File: src/rtl/reset_request_ctrl_pkg.sv
// ---------------------------------------------------------------------------
// reset_req_pkg
//   Shared types and constants for the fabric reset request controller.
//   - state_t      : controller FSM states
//   - CAUSE_*      : bit positions of the request sources in REQ / CAUSE
//   - max3()       : helper used to size the shared down-counter
// ---------------------------------------------------------------------------
package reset_req_pkg;

    typedef enum logic [2:0] {
        IDLE     = 3'd0,
        ASSERT   = 3'd1,
        WAIT_ACK = 3'd2,
        RELEASE  = 3'd3,
        HOLDOFF  = 3'd4
    } state_t;

    localparam int CAUSE_SW   = 0;
    localparam int CAUSE_WDOG = 1;
    localparam int CAUSE_PLL  = 2;
    localparam int CAUSE_DBG  = 3;

    function automatic int max3(input int a, input int b, input int c);
        int m;
        m = (a > b) ? a : b;
        return (m > c) ? m : c;
    endfunction

endpackage

File: src/rtl/reset_request_ctrl_sync_2ff.sv
// ---------------------------------------------------------------------------
// sync_2ff
//   Two-flop synchronizer with asynchronous active-low reset to RESET_VAL.
//   Ports:
//     i_clk   : destination clock
//     i_rst_n : asynchronous active-low reset
//     i_d     : asynchronous input
//     o_q     : synchronized output (2-cycle latency)
// ---------------------------------------------------------------------------
module sync_2ff #(
    parameter logic RESET_VAL = 1'b1
) (
    input  logic i_clk,
    input  logic i_rst_n,
    input  logic i_d,
    output logic o_q
);

    logic r_meta;
    logic r_sync;

    always_ff @(posedge i_clk or negedge i_rst_n) begin
        if (!i_rst_n) begin
            r_meta <= RESET_VAL;
            r_sync <= RESET_VAL;
        end else begin
            r_meta <= i_d;
            r_sync <= r_meta;
        end
    end

    assign o_q = r_sync;

endmodule

File: src/rtl/reset_request_ctrl.sv
// ---------------------------------------------------------------------------
// reset_request_ctrl
//   Initiator side of the fabric reset path. Collects level-sensitive reset
//   requests, drives CORERESET_PF EXT_RST_N, checks that FABRIC_RESET_N
//   asserts and releases in response, and keeps a cause record that lives in
//   the always-on domain (never reset by FABRIC_RESET_N).
//
//   Handshake: EXT_RST_N low is the request, FABRIC_RESET_N (synchronized to
//   ack_n) low is the acknowledge. The request is held low for at least
//   ASSERT_CYCLES and until ack_n is seen low (or ACK_TIMEOUT expires); after
//   EXT_RST_N returns high the block waits for ack_n high (or ACK_TIMEOUT),
//   then stays busy for HOLDOFF_CYCLES before taking new requests.
//
//   Ports:
//     CLK            : system clock shared with CORERESET_PF
//     RESET_N        : asynchronous active-low reset (POR / INIT_DONE)
//     REQ            : level reset requests, one bit per source
//     REQ_MASK       : 1 masks the corresponding request
//     FABRIC_RESET_N : CORERESET_PF fabric reset, used as acknowledge
//     CAUSE_CLR      : pulse, clears CAUSE and TIMEOUT_ERR
//     EXT_RST_N      : registered reset request to CORERESET_PF
//     BUSY           : high whenever the FSM is not in IDLE
//     CAUSE          : sticky request bits of the last reset event
//     TIMEOUT_ERR    : sticky, set when an acknowledge edge times out
//     RST_COUNT      : reset events seen, saturating at 255
//     DBG_STATE      : current FSM state for observation
// ---------------------------------------------------------------------------
module reset_request_ctrl
    import reset_req_pkg::*;
#(
    parameter int NUM_REQ        = 4,
    parameter int ASSERT_CYCLES  = 16,
    parameter int ACK_TIMEOUT    = 256,
    parameter int HOLDOFF_CYCLES = 64
) (
    input  logic               CLK,
    input  logic               RESET_N,
    input  logic [NUM_REQ-1:0] REQ,
    input  logic [NUM_REQ-1:0] REQ_MASK,
    input  logic               FABRIC_RESET_N,
    input  logic               CAUSE_CLR,
    output logic               EXT_RST_N,
    output logic               BUSY,
    output logic [NUM_REQ-1:0] CAUSE,
    output logic               TIMEOUT_ERR,
    output logic [7:0]         RST_COUNT,
    output state_t             DBG_STATE
);

    localparam int CNT_W = $clog2(max3(ASSERT_CYCLES, ACK_TIMEOUT, HOLDOFF_CYCLES)) + 1;

    // Counter load values: a state loaded with N-1 lasts exactly N cycles,
    // leaving on the cycle the counter reads zero.
    localparam logic [CNT_W-1:0] LD_ASSERT  = CNT_W'(ASSERT_CYCLES - 1);
    localparam logic [CNT_W-1:0] LD_ACK     = CNT_W'(ACK_TIMEOUT - 1);
    localparam logic [CNT_W-1:0] LD_HOLDOFF = CNT_W'(HOLDOFF_CYCLES - 1);

    state_t             r_state;
    logic [CNT_W-1:0]   r_cnt;
    logic               r_ack_seen;
    logic               r_ext_rst_n;
    logic [NUM_REQ-1:0] r_cause;
    logic               r_timeout_err;
    logic [7:0]         r_rst_count;

    state_t             w_next_state;
    logic [CNT_W-1:0]   w_cnt_next;
    logic               w_ack_seen_next;
    logic               w_timeout_set;
    logic               w_capture;
    logic               w_merge;
    logic               w_ack_n;
    logic [NUM_REQ-1:0] w_hit;
    logic               w_cnt_zero;

    sync_2ff #(
        .RESET_VAL (1'b1)
    ) u_ack_sync (
        .i_clk   (CLK),
        .i_rst_n (RESET_N),
        .i_d     (FABRIC_RESET_N),
        .o_q     (w_ack_n)
    );

    assign w_hit      = REQ & ~REQ_MASK;
    assign w_cnt_zero = (r_cnt == '0);

    // -----------------------------------------------------------------------
    // Next-state / control decode
    // -----------------------------------------------------------------------
    always_comb begin
        w_next_state    = r_state;
        w_cnt_next      = r_cnt;
        w_ack_seen_next = r_ack_seen;
        w_timeout_set   = 1'b0;
        w_capture       = 1'b0;
        w_merge         = 1'b0;

        case (r_state)
            IDLE: begin
                if (w_hit != '0) begin
                    w_capture       = 1'b1;
                    w_ack_seen_next = 1'b0;
                    w_cnt_next      = LD_ASSERT;
                    w_next_state    = ASSERT;
                end
            end

            ASSERT: begin
                w_merge = 1'b1;
                if (!w_ack_n) begin
                    w_ack_seen_next = 1'b1;
                end
                if (w_cnt_zero) begin
                    w_cnt_next = LD_ACK;
                    // An acknowledge arriving on the final cycle still counts.
                    if (r_ack_seen || !w_ack_n) begin
                        w_next_state = RELEASE;
                    end else begin
                        w_next_state = WAIT_ACK;
                    end
                end else begin
                    w_cnt_next = r_cnt - CNT_W'(1);
                end
            end

            WAIT_ACK: begin
                w_merge = 1'b1;
                if (!w_ack_n) begin
                    w_cnt_next   = LD_ACK;
                    w_next_state = RELEASE;
                end else if (w_cnt_zero) begin
                    w_timeout_set = 1'b1;
                    w_cnt_next    = LD_ACK;
                    w_next_state  = RELEASE;
                end else begin
                    w_cnt_next = r_cnt - CNT_W'(1);
                end
            end

            RELEASE: begin
                if (w_ack_n) begin
                    w_cnt_next   = LD_HOLDOFF;
                    w_next_state = HOLDOFF;
                end else if (w_cnt_zero) begin
                    w_timeout_set = 1'b1;
                    w_cnt_next    = LD_HOLDOFF;
                    w_next_state  = HOLDOFF;
                end else begin
                    w_cnt_next = r_cnt - CNT_W'(1);
                end
            end

            HOLDOFF: begin
                if (w_cnt_zero) begin
                    w_next_state = IDLE;
                end else begin
                    w_cnt_next = r_cnt - CNT_W'(1);
                end
            end

            default: begin
                w_next_state = IDLE;
            end
        endcase
    end

    // -----------------------------------------------------------------------
    // FSM, counter and registered request output
    // -----------------------------------------------------------------------
    always_ff @(posedge CLK or negedge RESET_N) begin
        if (!RESET_N) begin
            r_state     <= IDLE;
            r_cnt       <= '0;
            r_ack_seen  <= 1'b0;
            r_ext_rst_n <= 1'b1;
        end else begin
            r_state     <= w_next_state;
            r_cnt       <= w_cnt_next;
            r_ack_seen  <= w_ack_seen_next;
            // Registered from the next state so the pin changes on the same
            // edge the FSM enters/leaves the request-low states.
            r_ext_rst_n <= !((w_next_state == ASSERT) || (w_next_state == WAIT_ACK));
        end
    end

    // -----------------------------------------------------------------------
    // Sticky status
    // -----------------------------------------------------------------------
    always_ff @(posedge CLK or negedge RESET_N) begin
        if (!RESET_N) begin
            r_cause       <= '0;
            r_timeout_err <= 1'b0;
            r_rst_count   <= 8'd0;
        end else begin
            // A capture in IDLE takes priority over a simultaneous clear; a
            // clear during a merge wipes the old record before the current
            // hit is OR'ed in.
            if (w_capture) begin
                r_cause <= w_hit;
            end else if (w_merge) begin
                r_cause <= (CAUSE_CLR ? '0 : r_cause) | w_hit;
            end else if (CAUSE_CLR) begin
                r_cause <= '0;
            end

            if (w_timeout_set) begin
                r_timeout_err <= 1'b1;
            end else if (CAUSE_CLR) begin
                r_timeout_err <= 1'b0;
            end

            if (w_capture && (r_rst_count != 8'hFF)) begin
                r_rst_count <= r_rst_count + 8'd1;
            end
        end
    end

    assign EXT_RST_N   = r_ext_rst_n;
    assign BUSY        = (r_state != IDLE);
    assign CAUSE       = r_cause;
    assign TIMEOUT_ERR = r_timeout_err;
    assign RST_COUNT   = r_rst_count;
    assign DBG_STATE   = r_state;

endmodule
File: config.mk
export PLATFORM = ihp-sg13g2
export DESIGN_NAME = reset_request_ctrl
export DESIGN_NICKNAME = d
export VERILOG_FILES = /design/src/rtl/reset_request_ctrl_pkg.sv /design/src/rtl/reset_request_ctrl_sync_2ff.sv /design/src/rtl/reset_request_ctrl.sv
export SDC_FILE = /design/constraint.sdc
export NUM_CORES = 1
export LEC_CHECK = 0
export BUFFER_PORTS_ARGS = -buffer_cell sg13g2_buf_4
export CAP_MARGIN = 30
export CORE_MARGIN = 20
export CORE_UTILIZATION = 45
export CTS_BUF_LIST = sg13g2_buf_16
export CTS_CLUSTER_SIZE = 8
export DETAILED_ROUTE_END_ITERATION = 12
export GPL_TIMING_DRIVEN = 1
export PLACE_DENSITY = 0.73
export SYNTH_ARGS = -nofsm -noshare
export SYNTH_HDL_FRONTEND = slang
export SYNTH_HIERARCHICAL = 1
export SYNTH_SLANG_ARGS = --single-unit
File: constraint.sdc
create_clock -name CLK -period 1.45 [get_ports CLK]
set_input_delay 0.145 -clock CLK [delete_from_list [all_inputs] [get_ports CLK]]
set_output_delay 0.145 -clock CLK [all_outputs]
set_load 0.02 [all_outputs]
Word-level counts from Yosys, hierarchy flattened --
Index checks and enable logic that the tools add are counted. W data, S select, Z words.
Cells by class: reductions and logical operators 15, $add $sub $neg 2, muxes and demuxes 31, equality and inequality tests 10, bitwise gates (word level) 3
Operator list (count):
- $mux W9 | 6
- $pmux W9 S5 | 1
- $mux W3 | 7
- $pmux W3 S5 | 1
- $mux W4 | 3
- $mux W1 | 11
- $eq A3 B2 Y1 const B | 3
- $logic_not A9 Y1 | 1
- $sub A9 B1 Y9 const B | 1
- $add A8 B1 Y8 const B | 1
- $ne A8 B8 Y1 const B | 1
- $eq A3 B1 Y1 const B | 2
- $ne A2 B2 Y1 const B | 3
- $reduce_and A3 Y1 | 2
- $reduce_bool A5 Y1 | 1
- $and A4 B4 Y4 | 1
- $not A4 Y4 | 1
- $or A4 B4 Y4 | 1
- $pmux W1 S2 | 2
- $reduce_bool A2 Y1 | 2
- $reduce_bool A4 Y1 | 1
- $eq A3 B3 Y1 const B | 1
- $logic_not A3 Y1 | 1
- $reduce_bool A3 Y1 | 1
- 4 further kinds | 6
Word-level totals: flip-flop bits (word level) 29

Longest topological paths before layout --
Gate-level depths: netlist (run 1).
depth after elaboration 8, mapped depth 7

Hierarchy --
Netlist (run 1), hierarchy kept.
Modules (own cells, without submodules):
- reset_request_ctrl | instances 1, area each 2875.7 um^2, cells an instance 192
- sync_2ff | instances 1, area each 112.5 um^2, cells an instance 4

Worst setup path after synthesis (run 1) --
OpenSTA, ideal clock, no wires.
kind register to register, from register r_state[2] (netlist: DBG_STATE[2]), to register r_rst_count[4] (netlist: RST_COUNT[4]), data required time 1.325 ns, stages on the path, launching flop included 7, arrival 1.063 ns, setup slack 0.262 ns, buffers on the path 1, setup time 0.125 ns, cell sequence dfrbpq_1 buf_4 nor3_2 inv_1 nor4_2 nand3_1 xnor2_1
Between the ends: word-level cells in the longest chain between the ends 3
Ends and longest elaborated chain:
- from (decl) | RTL line reset_request_ctrl.sv:58 | state_t r_state;
- from (signal assigned) | RTL line reset_request_ctrl.sv:178 | r_state <= w_next_state;
- $logic_not A3 Y1 | RTL line reset_request_ctrl.sv:99 | case (r_state)
- $mux W1 | RTL line reset_request_ctrl.sv:99
- $logic_and A1 B1 Y1 | RTL line reset_request_ctrl.sv:213 | if (w_capture && (r_rst_count != 8'hFF)) begin
- to (signal assigned) | RTL line reset_request_ctrl.sv:214 | r_rst_count <= r_rst_count + 8'd1;
- to (decl) | RTL line reset_request_ctrl.sv:64 | logic [7:0] r_rst_count;
Every way passes these cells. A chain may end at the register's enable or synchronous reset.

Worst setup path after layout (run 1) --
from register r_state[1] (netlist: DBG_STATE[1]), to register r_cnt[1]
Between the ends: word-level cells in the longest chain between the ends 3, elaborated cells between the ends (all ways) 10, those cells by class eq/ne: 6; mux: 1; reduce/logical: 3
Ends and longest elaborated chain:
- $eq A3 B3 Y1, or another cell as far along | RTL line reset_request_ctrl.sv:99
- $reduce_bool A5 Y1 (no source line) / $ne A2 B2 Y1 (equally long branches)
- $reduce_and A3 Y1 (no source line)
- to (signal assigned) | RTL line reset_request_ctrl.sv:179 | r_cnt <= w_cnt_next;
- to (decl) | RTL line reset_request_ctrl.sv:59 | logic [CNT_W-1:0] r_cnt;
Parallel ways exist; a longest one is shown, timed or not.

==> results.yml, run 1 <==
logic_synthesis:
  synth_simple_gate_area_share_pct: 26.0
  synthXorXnorAreaFrac_pct: 4.37
  synth.mux.area_fraction_pct: 0
  synth_commonest_cells: "dfrbpq_1, o21ai_1, nand2_1"
  post-synth-top-area-cell: "dfrbpq_1"
  synthesis.nets: 208
  avgSynthCellArea_um2: 15.2
  post-synth-top-count-cell: "dfrbpq_1"
  ys_seq_area_share_pct: 47.5
  synth_largest_type_area_fraction_pct: 47.5
  synth_comb_area_leader: "simple AND/OR/NAND/NOR gates"
  mappedNetlistArea_um2: 2990
  ys_warns: 4
  netlist_instances: 196
  synth_compound_gate_area_share_pct: 15.9
  dominantRegCellSynth: "dfrbpq_1"
  synth.distinct_cells: 30
  ys_top_cells_by_area: "dfrbpq_1, o21ai_1, nand2_1, nor2_1, nor3_1"
  synth_seq_cells: 29
die:
  placement_rows: 20
  nWellTaps: 0
  floorplan.initialDensity_pct: 48.7
  die_h_um: 121
  die_w_um: 121
  io-pin-count: 30
  die_area_um2: 14800
  core_area_um2: 6130
sta:
  fanout_violations: 0
  worst_slew_pin_slew_ns: 0.443
  hold_viol_final: 0
  totalNegativeSetupSlack_ns: 0
  remaining_max_slew_budget_at_the_tightest_pin_pct: 82.3
  max_clock_freq_ghz: 0.779
  period_minus_slack_ns: 1.28
  setup_viol_count_final: 0
  post-route-period-util_pct: 88.5
  finalClockSkew_ns: 0.00240
  final_max_slew_viol_count: 0
  rsz0062_at_grt: "false"
cells_and_area:
  drive_gt1_share_pct: 18.8
  diodes: 0
  fillCellCount: 313
  finalNetCount: 256
  area_growth_syn_to_layout_pct: 29.3
  finalCoreUtilization_pct: 63.0
critical_path:
  crit_chain: "buf_1 -> nand2_1 -> xnor2_1 -> o21ai_1 -> o21ai_1 -> o21ai_1"
  critPathBufInv: 1
  arrival_ns: 1.31
  critPathMostFrequentCell: "o21ai_1"
  setup.worst_path.class: "register to register"
  timing.critical_path.slowest_cell_delay_ns: 0.27
  worstSetupEndpointType: "register"
  timing.critical_path.fanout_max: 8
  worst-endpoint-required_ns: 1.47
  worst_path_max_delay_cell: "dfrbpq_1"
  critical_path.startpoint_type: "register"
  critical_path.top_delay_family: "compound AO/OA/AOI/OAI gates"
clock_network:
  cts-buffers-inserted: 9
  numClockSinks: 29
  max-clock-path-buffers: 2
  cts.reportedPaths.clkPinSlew_ns: 0.02
  ctsHoldBuffers: 0
  cts_tree: "done"
  clock_latency_ns: 0.16
  ctsHtreeMaxLevel: 3
  post_cts_setup_bufs: 0
  cts_resized: 0
  cts_root_buf: "buf_16"
route:
  detailroute.via_count: 1472
  initialDrtViolationCount: 114
  drt_drc_violations_left: 0
  wl_per_cell_um: 22.9
  route.detailed.vias_per_inst: 6.01
  drtPass1Iterations: 4
  route.final.wire_length_um: 5620
  final_antenna_net_count: 0
placed_design:
  finalWeightedCongestion: 0.469
  detailedPlacementHpwl_um: 4270
  place.port_buffers: 29
global_route:
  gr-usage-metal2_pct: 14.1
  gr-usage-all-layers_pct: 5.60
  grt_pass1_vias: 1574
  gr-usage-metal4_pct: 0
  top_usage_layer_grt: "Metal2"
  grt_start_max_net_pins: 9
  globalRoute.totalOverflow: 0
  global_route.usage.metal3_pct: 8.94
  grt_pass1_wl_um: 9140
  number_of_antenna_violations_at_the_first_check_in_global_routing: 0
pwr:
  peakVddDrop_mv: 9.11
  p_per_area_nw_per_um2: 611
  power_uw: 2360
  power_leakage_uw: 0.171
outcome:
  run_status: "complete, no violations"
run:
  maxCapViolCount: 0
worst_hold_path:
  min-delay-path-class: "primary input to register"
[metal layers]
metal | wire [um] | up-vias
Metal1 | - | 792
Metal2 | 3080 | 650
Metal3 | 2420 | 30
Metal4 | 114 | 0
Metal5 | 0 | -
[area by class of cell]
type	count	area [um^2]	area share (%)
multi-input cells	142	1380	35.8
clock inverters	3	16.3	0.423
repair buffers	44	532	13.8
clock buffers	9	408	10.6
inverters	18	102	2.63
flip-flops and latches	29	1420	36.8
[worst paths after layout]
kind | from | end | slack [ns] | cells after the start
max in group asynchronous | RESET_N | CAUSE[1] | 0.85 | 3
worst min register to register | u_ack_sync/r_meta | u_ack_sync/o_q | 0.19 | 0
worst max register to register | DBG_STATE[1] | r_cnt[1] | 0.17 | 6
min in group asynchronous | RESET_N | RST_COUNT[0] | 0.20 | 1
worst max-delay path | DBG_STATE[1] | r_cnt[1] | 0.17 | 6
worst min-delay path | FABRIC_RESET_N | u_ack_sync/r_meta | 0.11 | 2
[cells by family after synthesis]
kind of cell	after synthesis
AO/OA/AOI/OAI	48
XOR/XNOR	9
buffers and inverters	25
flip-flops	29
AND/OR/NAND/NOR	85
[report_power, final]
group | internal [uW] | switching [uW] | total, uW
Clock | 905 | 304 | 1210
Sequential | 1060 | 9.67 | 1070
Combinational | 41.4 | 41.0 | 82.4
[state kept, by name, indices dropped and copies added (netlist names)]
name and cells:
TIMEOUT_ERR 1, DBG_STATE 3, r_ack_seen 1, u_ack_sync/o_q 1, EXT_RST_N 1, RST_COUNT 8, u_ack_sync/r_meta 1, CAUSE 4
r_cnt 9
[cell usage in the layout (no fill, tap or decap), types with 3 or more instances in the layout]
master	count
nand3_1	6
a21o_1	3
nor3_1	11
nor2_1	16
xnor2_1	6
buf_16	9
xor2_1	3
nand2_1	20
buf_4	29
a22oi_1	4
a221oi_1	4
a21oi_1	10
nand2b_1	10
inv_1	19
o21ai_1	27
dfrbpq_1	29
or2_1	3
buf_1	14
[metrics by stage]
| stage | instances | cell area [um^2] | hold WS [ns] | setup slack (ns) |
|---|---|---|---|---|
| final | 245 | 3860 | 0.109 | 0.167 |
| after detailed placement | 233 | 3440 | 0.187 | 0.172 |
| after CTS | 245 | 3860 | 0.104 | 0.168 |
| after global routing | 245 | 3860 | 0.102 | 0.0239 |
| after floorplan | 196 | 2990 | 0.184 | 0.262 |
| after global placement | 233 | 3440 | 0.185 | 0.183 |
(Power assumes the default switching activity.)
==> run 2: changes to the inputs <==
Settings changed: ABC_AREA from default to 1, PLACE_DENSITY 0.73 to 0.74.
==> results.yml, run 2 <==
global_route:
  grt_pass1_wl_um: 7320
  grt_pass1_vias: 1300
  number_of_antenna_violations_at_the_first_check_in_global_routing: 0
  gr-usage-all-layers_pct: 4.78
  globalRoute.totalOverflow: 0
  grt_start_max_net_pins: 9
pwr:
  power_leakage_uw: 0.144
  p_per_area_nw_per_um2: 907
  peakVddDrop_mv: 10.5
placed_design:
  finalWeightedCongestion: 0.526
  detailedPlacementHpwl_um: 3600
  preCtsSetupSlack_ns: 0.0668
  place.port_buffers: 29
route:
  route.detailed.vias_per_inst: 5.13
  dr_wl_metal3_um: 2040
  final_antenna_net_count: 0
  drtPass1Iterations: 4
  drt_drc_violations_left: 0
  drt-metal2-wl_um: 2370
  routed-wl-metal4_um: 35
  route.final.wire_length_um: 4440
  detailroute.via_count: 1252
  wl_per_cell_um: 18.2
  initialDrtViolationCount: 50
clock_network:
  ctsHoldBuffers: 0
  cts.reportedPaths.clkPinSlew_ns: 0.02
  cts-buffers-inserted: 9
  numClockSinks: 29
  clock_latency_ns: 0.15
  max-clock-path-buffers: 2
  ctsHtreeMaxLevel: 3
  cts_tree: "done"
  cts_resized: 0
  cts_root_buf: "buf_16"
cells_and_area:
  mostFrequentLayoutCell: "nand2_1"
  fillCellCount: 301
  largest_register_ff_count: 9
  final-seq-area_um2: 1420
  finalCoreUtilization_pct: 66.0
  finalNetCount: 255
  diodes: 0
  area_growth_syn_to_layout_pct: 34.1
  most-common-layout-cells: "nand2_1, inv_1, buf_4, dfrbpq_1, nor2_1"
  top_register: "r_cnt"
  drive_gt1_share_pct: 20.5
  multi_input_comb_area_um2: 1150
sta:
  final_critical_path_setup_slack_ns: 0.142
  fanout_violations: 0
  finalClockSkew_ns: 0.00202
  max_clock_freq_ghz: 0.765
  period_minus_slack_ns: 1.31
  rsz0062_at_grt: "false"
  final_max_slew_viol_count: 0
  totalNegativeSetupSlack_ns: 0
  remaining_max_slew_budget_at_the_tightest_pin_pct: 91.6
  hold_viol_final: 0
  worst_slew_pin_slew_ns: 0.210
  setup_viol_count_final: 0
  post-route-period-util_pct: 90.2
critical_path:
  worstSetupEndpointType: "register"
  setup.worst_path.start: "RST_COUNT[2]"
  crit_chain: "nand3_1 -> nand2b_1 -> nand2b_1 -> nor2_1 -> nand2_1 -> o21ai_1 -> buf_2 -> buf_1 -> nand2_1 -> o21ai_1"
  critical_path.startpoint_type: "register"
  critPathBufInv: 2
  critical_path.top_delay_family: "simple AND/OR/NAND/NOR gates"
  timing.critical_path.slowest_cell_delay_ns: 0.22
  arrival_ns: 1.34
  timing.critical_path.fanout_max: 6
  worst_r2r_endpoint: "RST_COUNT[2]"
  timing.critical_path.depth: 10
  worst_path_max_delay_cell: "dfrbpq_1"
  cp-endpoint: "RST_COUNT[2]"
  reg2reg_slack_ns: 0.14
  timing.reg2reg.worst_path_depth: 10
  crit-reg2reg-launch: "RST_COUNT[2]"
  setup.worst_path.class: "register to register"
  worst-endpoint-required_ns: 1.48
logic_synthesis:
  ys_warns: 4
  synth_seq_cells: 29
  post-synth-top-count-cell: "nand2_1"
  synth_commonest_cells: "nand2_1, dfrbpq_1, inv_1"
  dominantRegCellSynth: "dfrbpq_1"
  ys_top_cells_by_area: "dfrbpq_1, nand2_1, inv_1, nor2_1, o21ai_1"
  mappedNetlistArea_um2: 2750
  synth.distinct_cells: 21
  synth_largest_type_area_fraction_pct: 51.7
  post-synth-top-area-cell: "dfrbpq_1"
  synthesis.nets: 204
  ys_seq_area_share_pct: 51.7
  avgSynthCellArea_um2: 14.3
  netlist_instances: 192
die:
  io-pin-count: 30
  floorplan.initialDensity_pct: 49.2
  die_area_um2: 14000
  die_w_um: 118
  core_area_um2: 5580
  placement_rows: 19
  die_h_um: 118
  nWellTaps: 0
run:
  maxCapViolCount: 0
worst_hold_path:
  min-delay-path-class: "primary input to register"
outcome:
  run_status: "complete, no violations"
[run 2: cell types whose count changed after synthesis, sizes merged, moves of 4 or more]
cell    previous run  this run
nand2             21        45
nand2b            10         4
nand3              6        10
inv               18        32
nor2b              2         6
nor4               4         0
a221oi             4         0
o21ai             27        14
buf                7         0
nor2              17        21
[run 2: area by class of cell]
class	instances	share of cell area (%)
clock inverters	3	0.443
flip-flops and latches	29	38.6
inverters	32	4.87
multi-input cells	131	31.2
clock buffers	9	11.1
repair buffers	40	13.9
[run 2: cells by family (layout without fill, tap and decap cells)]
logic type             after synthesis  in the layout  share of synthesized area, %
AND/OR/NAND/NOR                     99             99                          29.4
buffers and inverters               32             84                          6.53
XOR/XNOR                             8              8                          4.22
flip-flops                          29             29                          51.7
AO/OA/AOI/OAI                       24             24                          8.18
[run 2: power by group]
part / switching [uW] / internal (uW) / total [uW]
clock: 291 / 905 / 1200
combinational: 388 / 328 / 716
sequential: 95.0 / 1340 / 1430
[run 2: worst min-delay path by stage]
stage                       from                 to  slack [ns]  depth (start not counted)
6_report          FABRIC_RESET_N  u_ack_sync/r_meta        0.11                          2
5_1_grt           FABRIC_RESET_N  u_ack_sync/r_meta         0.1                          2
4_1_cts           FABRIC_RESET_N  u_ack_sync/r_meta        0.10                          2
3_5_place_dp   u_ack_sync/r_meta     u_ack_sync/o_q        0.19                          0
3_3_place_gp   u_ack_sync/r_meta     u_ack_sync/o_q        0.18                          0
2_1_floorplan  u_ack_sync/r_meta     u_ack_sync/o_q        0.18                          0
[run 2: routing by layer]
metal | share of wire (%) | global-route usage [%] | up-vias
Metal5 | 0 | 0 | -
Metal4 | 0.79 | 0 | 0
Metal3 | 46 | 8.06 | 6
Metal2 | 53 | 11.5 | 514
Metal1 | - | - | 732
[run 2: worst register-to-register path, stage by stage, from the launching register on]
cell and delay, ns:
dfrbpq_1 0.22, nand3_1 0.11, nand2b_1 0.12, nand2b_1 0.11, nor2_1 0.08, nand2_1 0.10, o21ai_1 0.15, buf_2 0.14
buf_1 0.07, nand2_1 0.05, o21ai_1 0.04
[run 2: metrics by stage]
step / std cells / hold slack, ns / area, um^2 / total power [uW]
global placement: 229 / 0.185 / 3240 / 2150
CTS: 241 / 0.101 / 3660 / 3370
global route: 244 / 0.0986 / 3690 / 3490
detailed placement: 229 / 0.187 / 3240 / 2150
floorplan: 192 / 0.184 / 2750 / 1850
finish: 244 / 0.108 / 3690 / 3340
[run 2: what timing repair did]
item	in CTS	in global routing
hold endpoints to repair	0	0
setup buffers	0	3
setup endpoints to repair	0	7
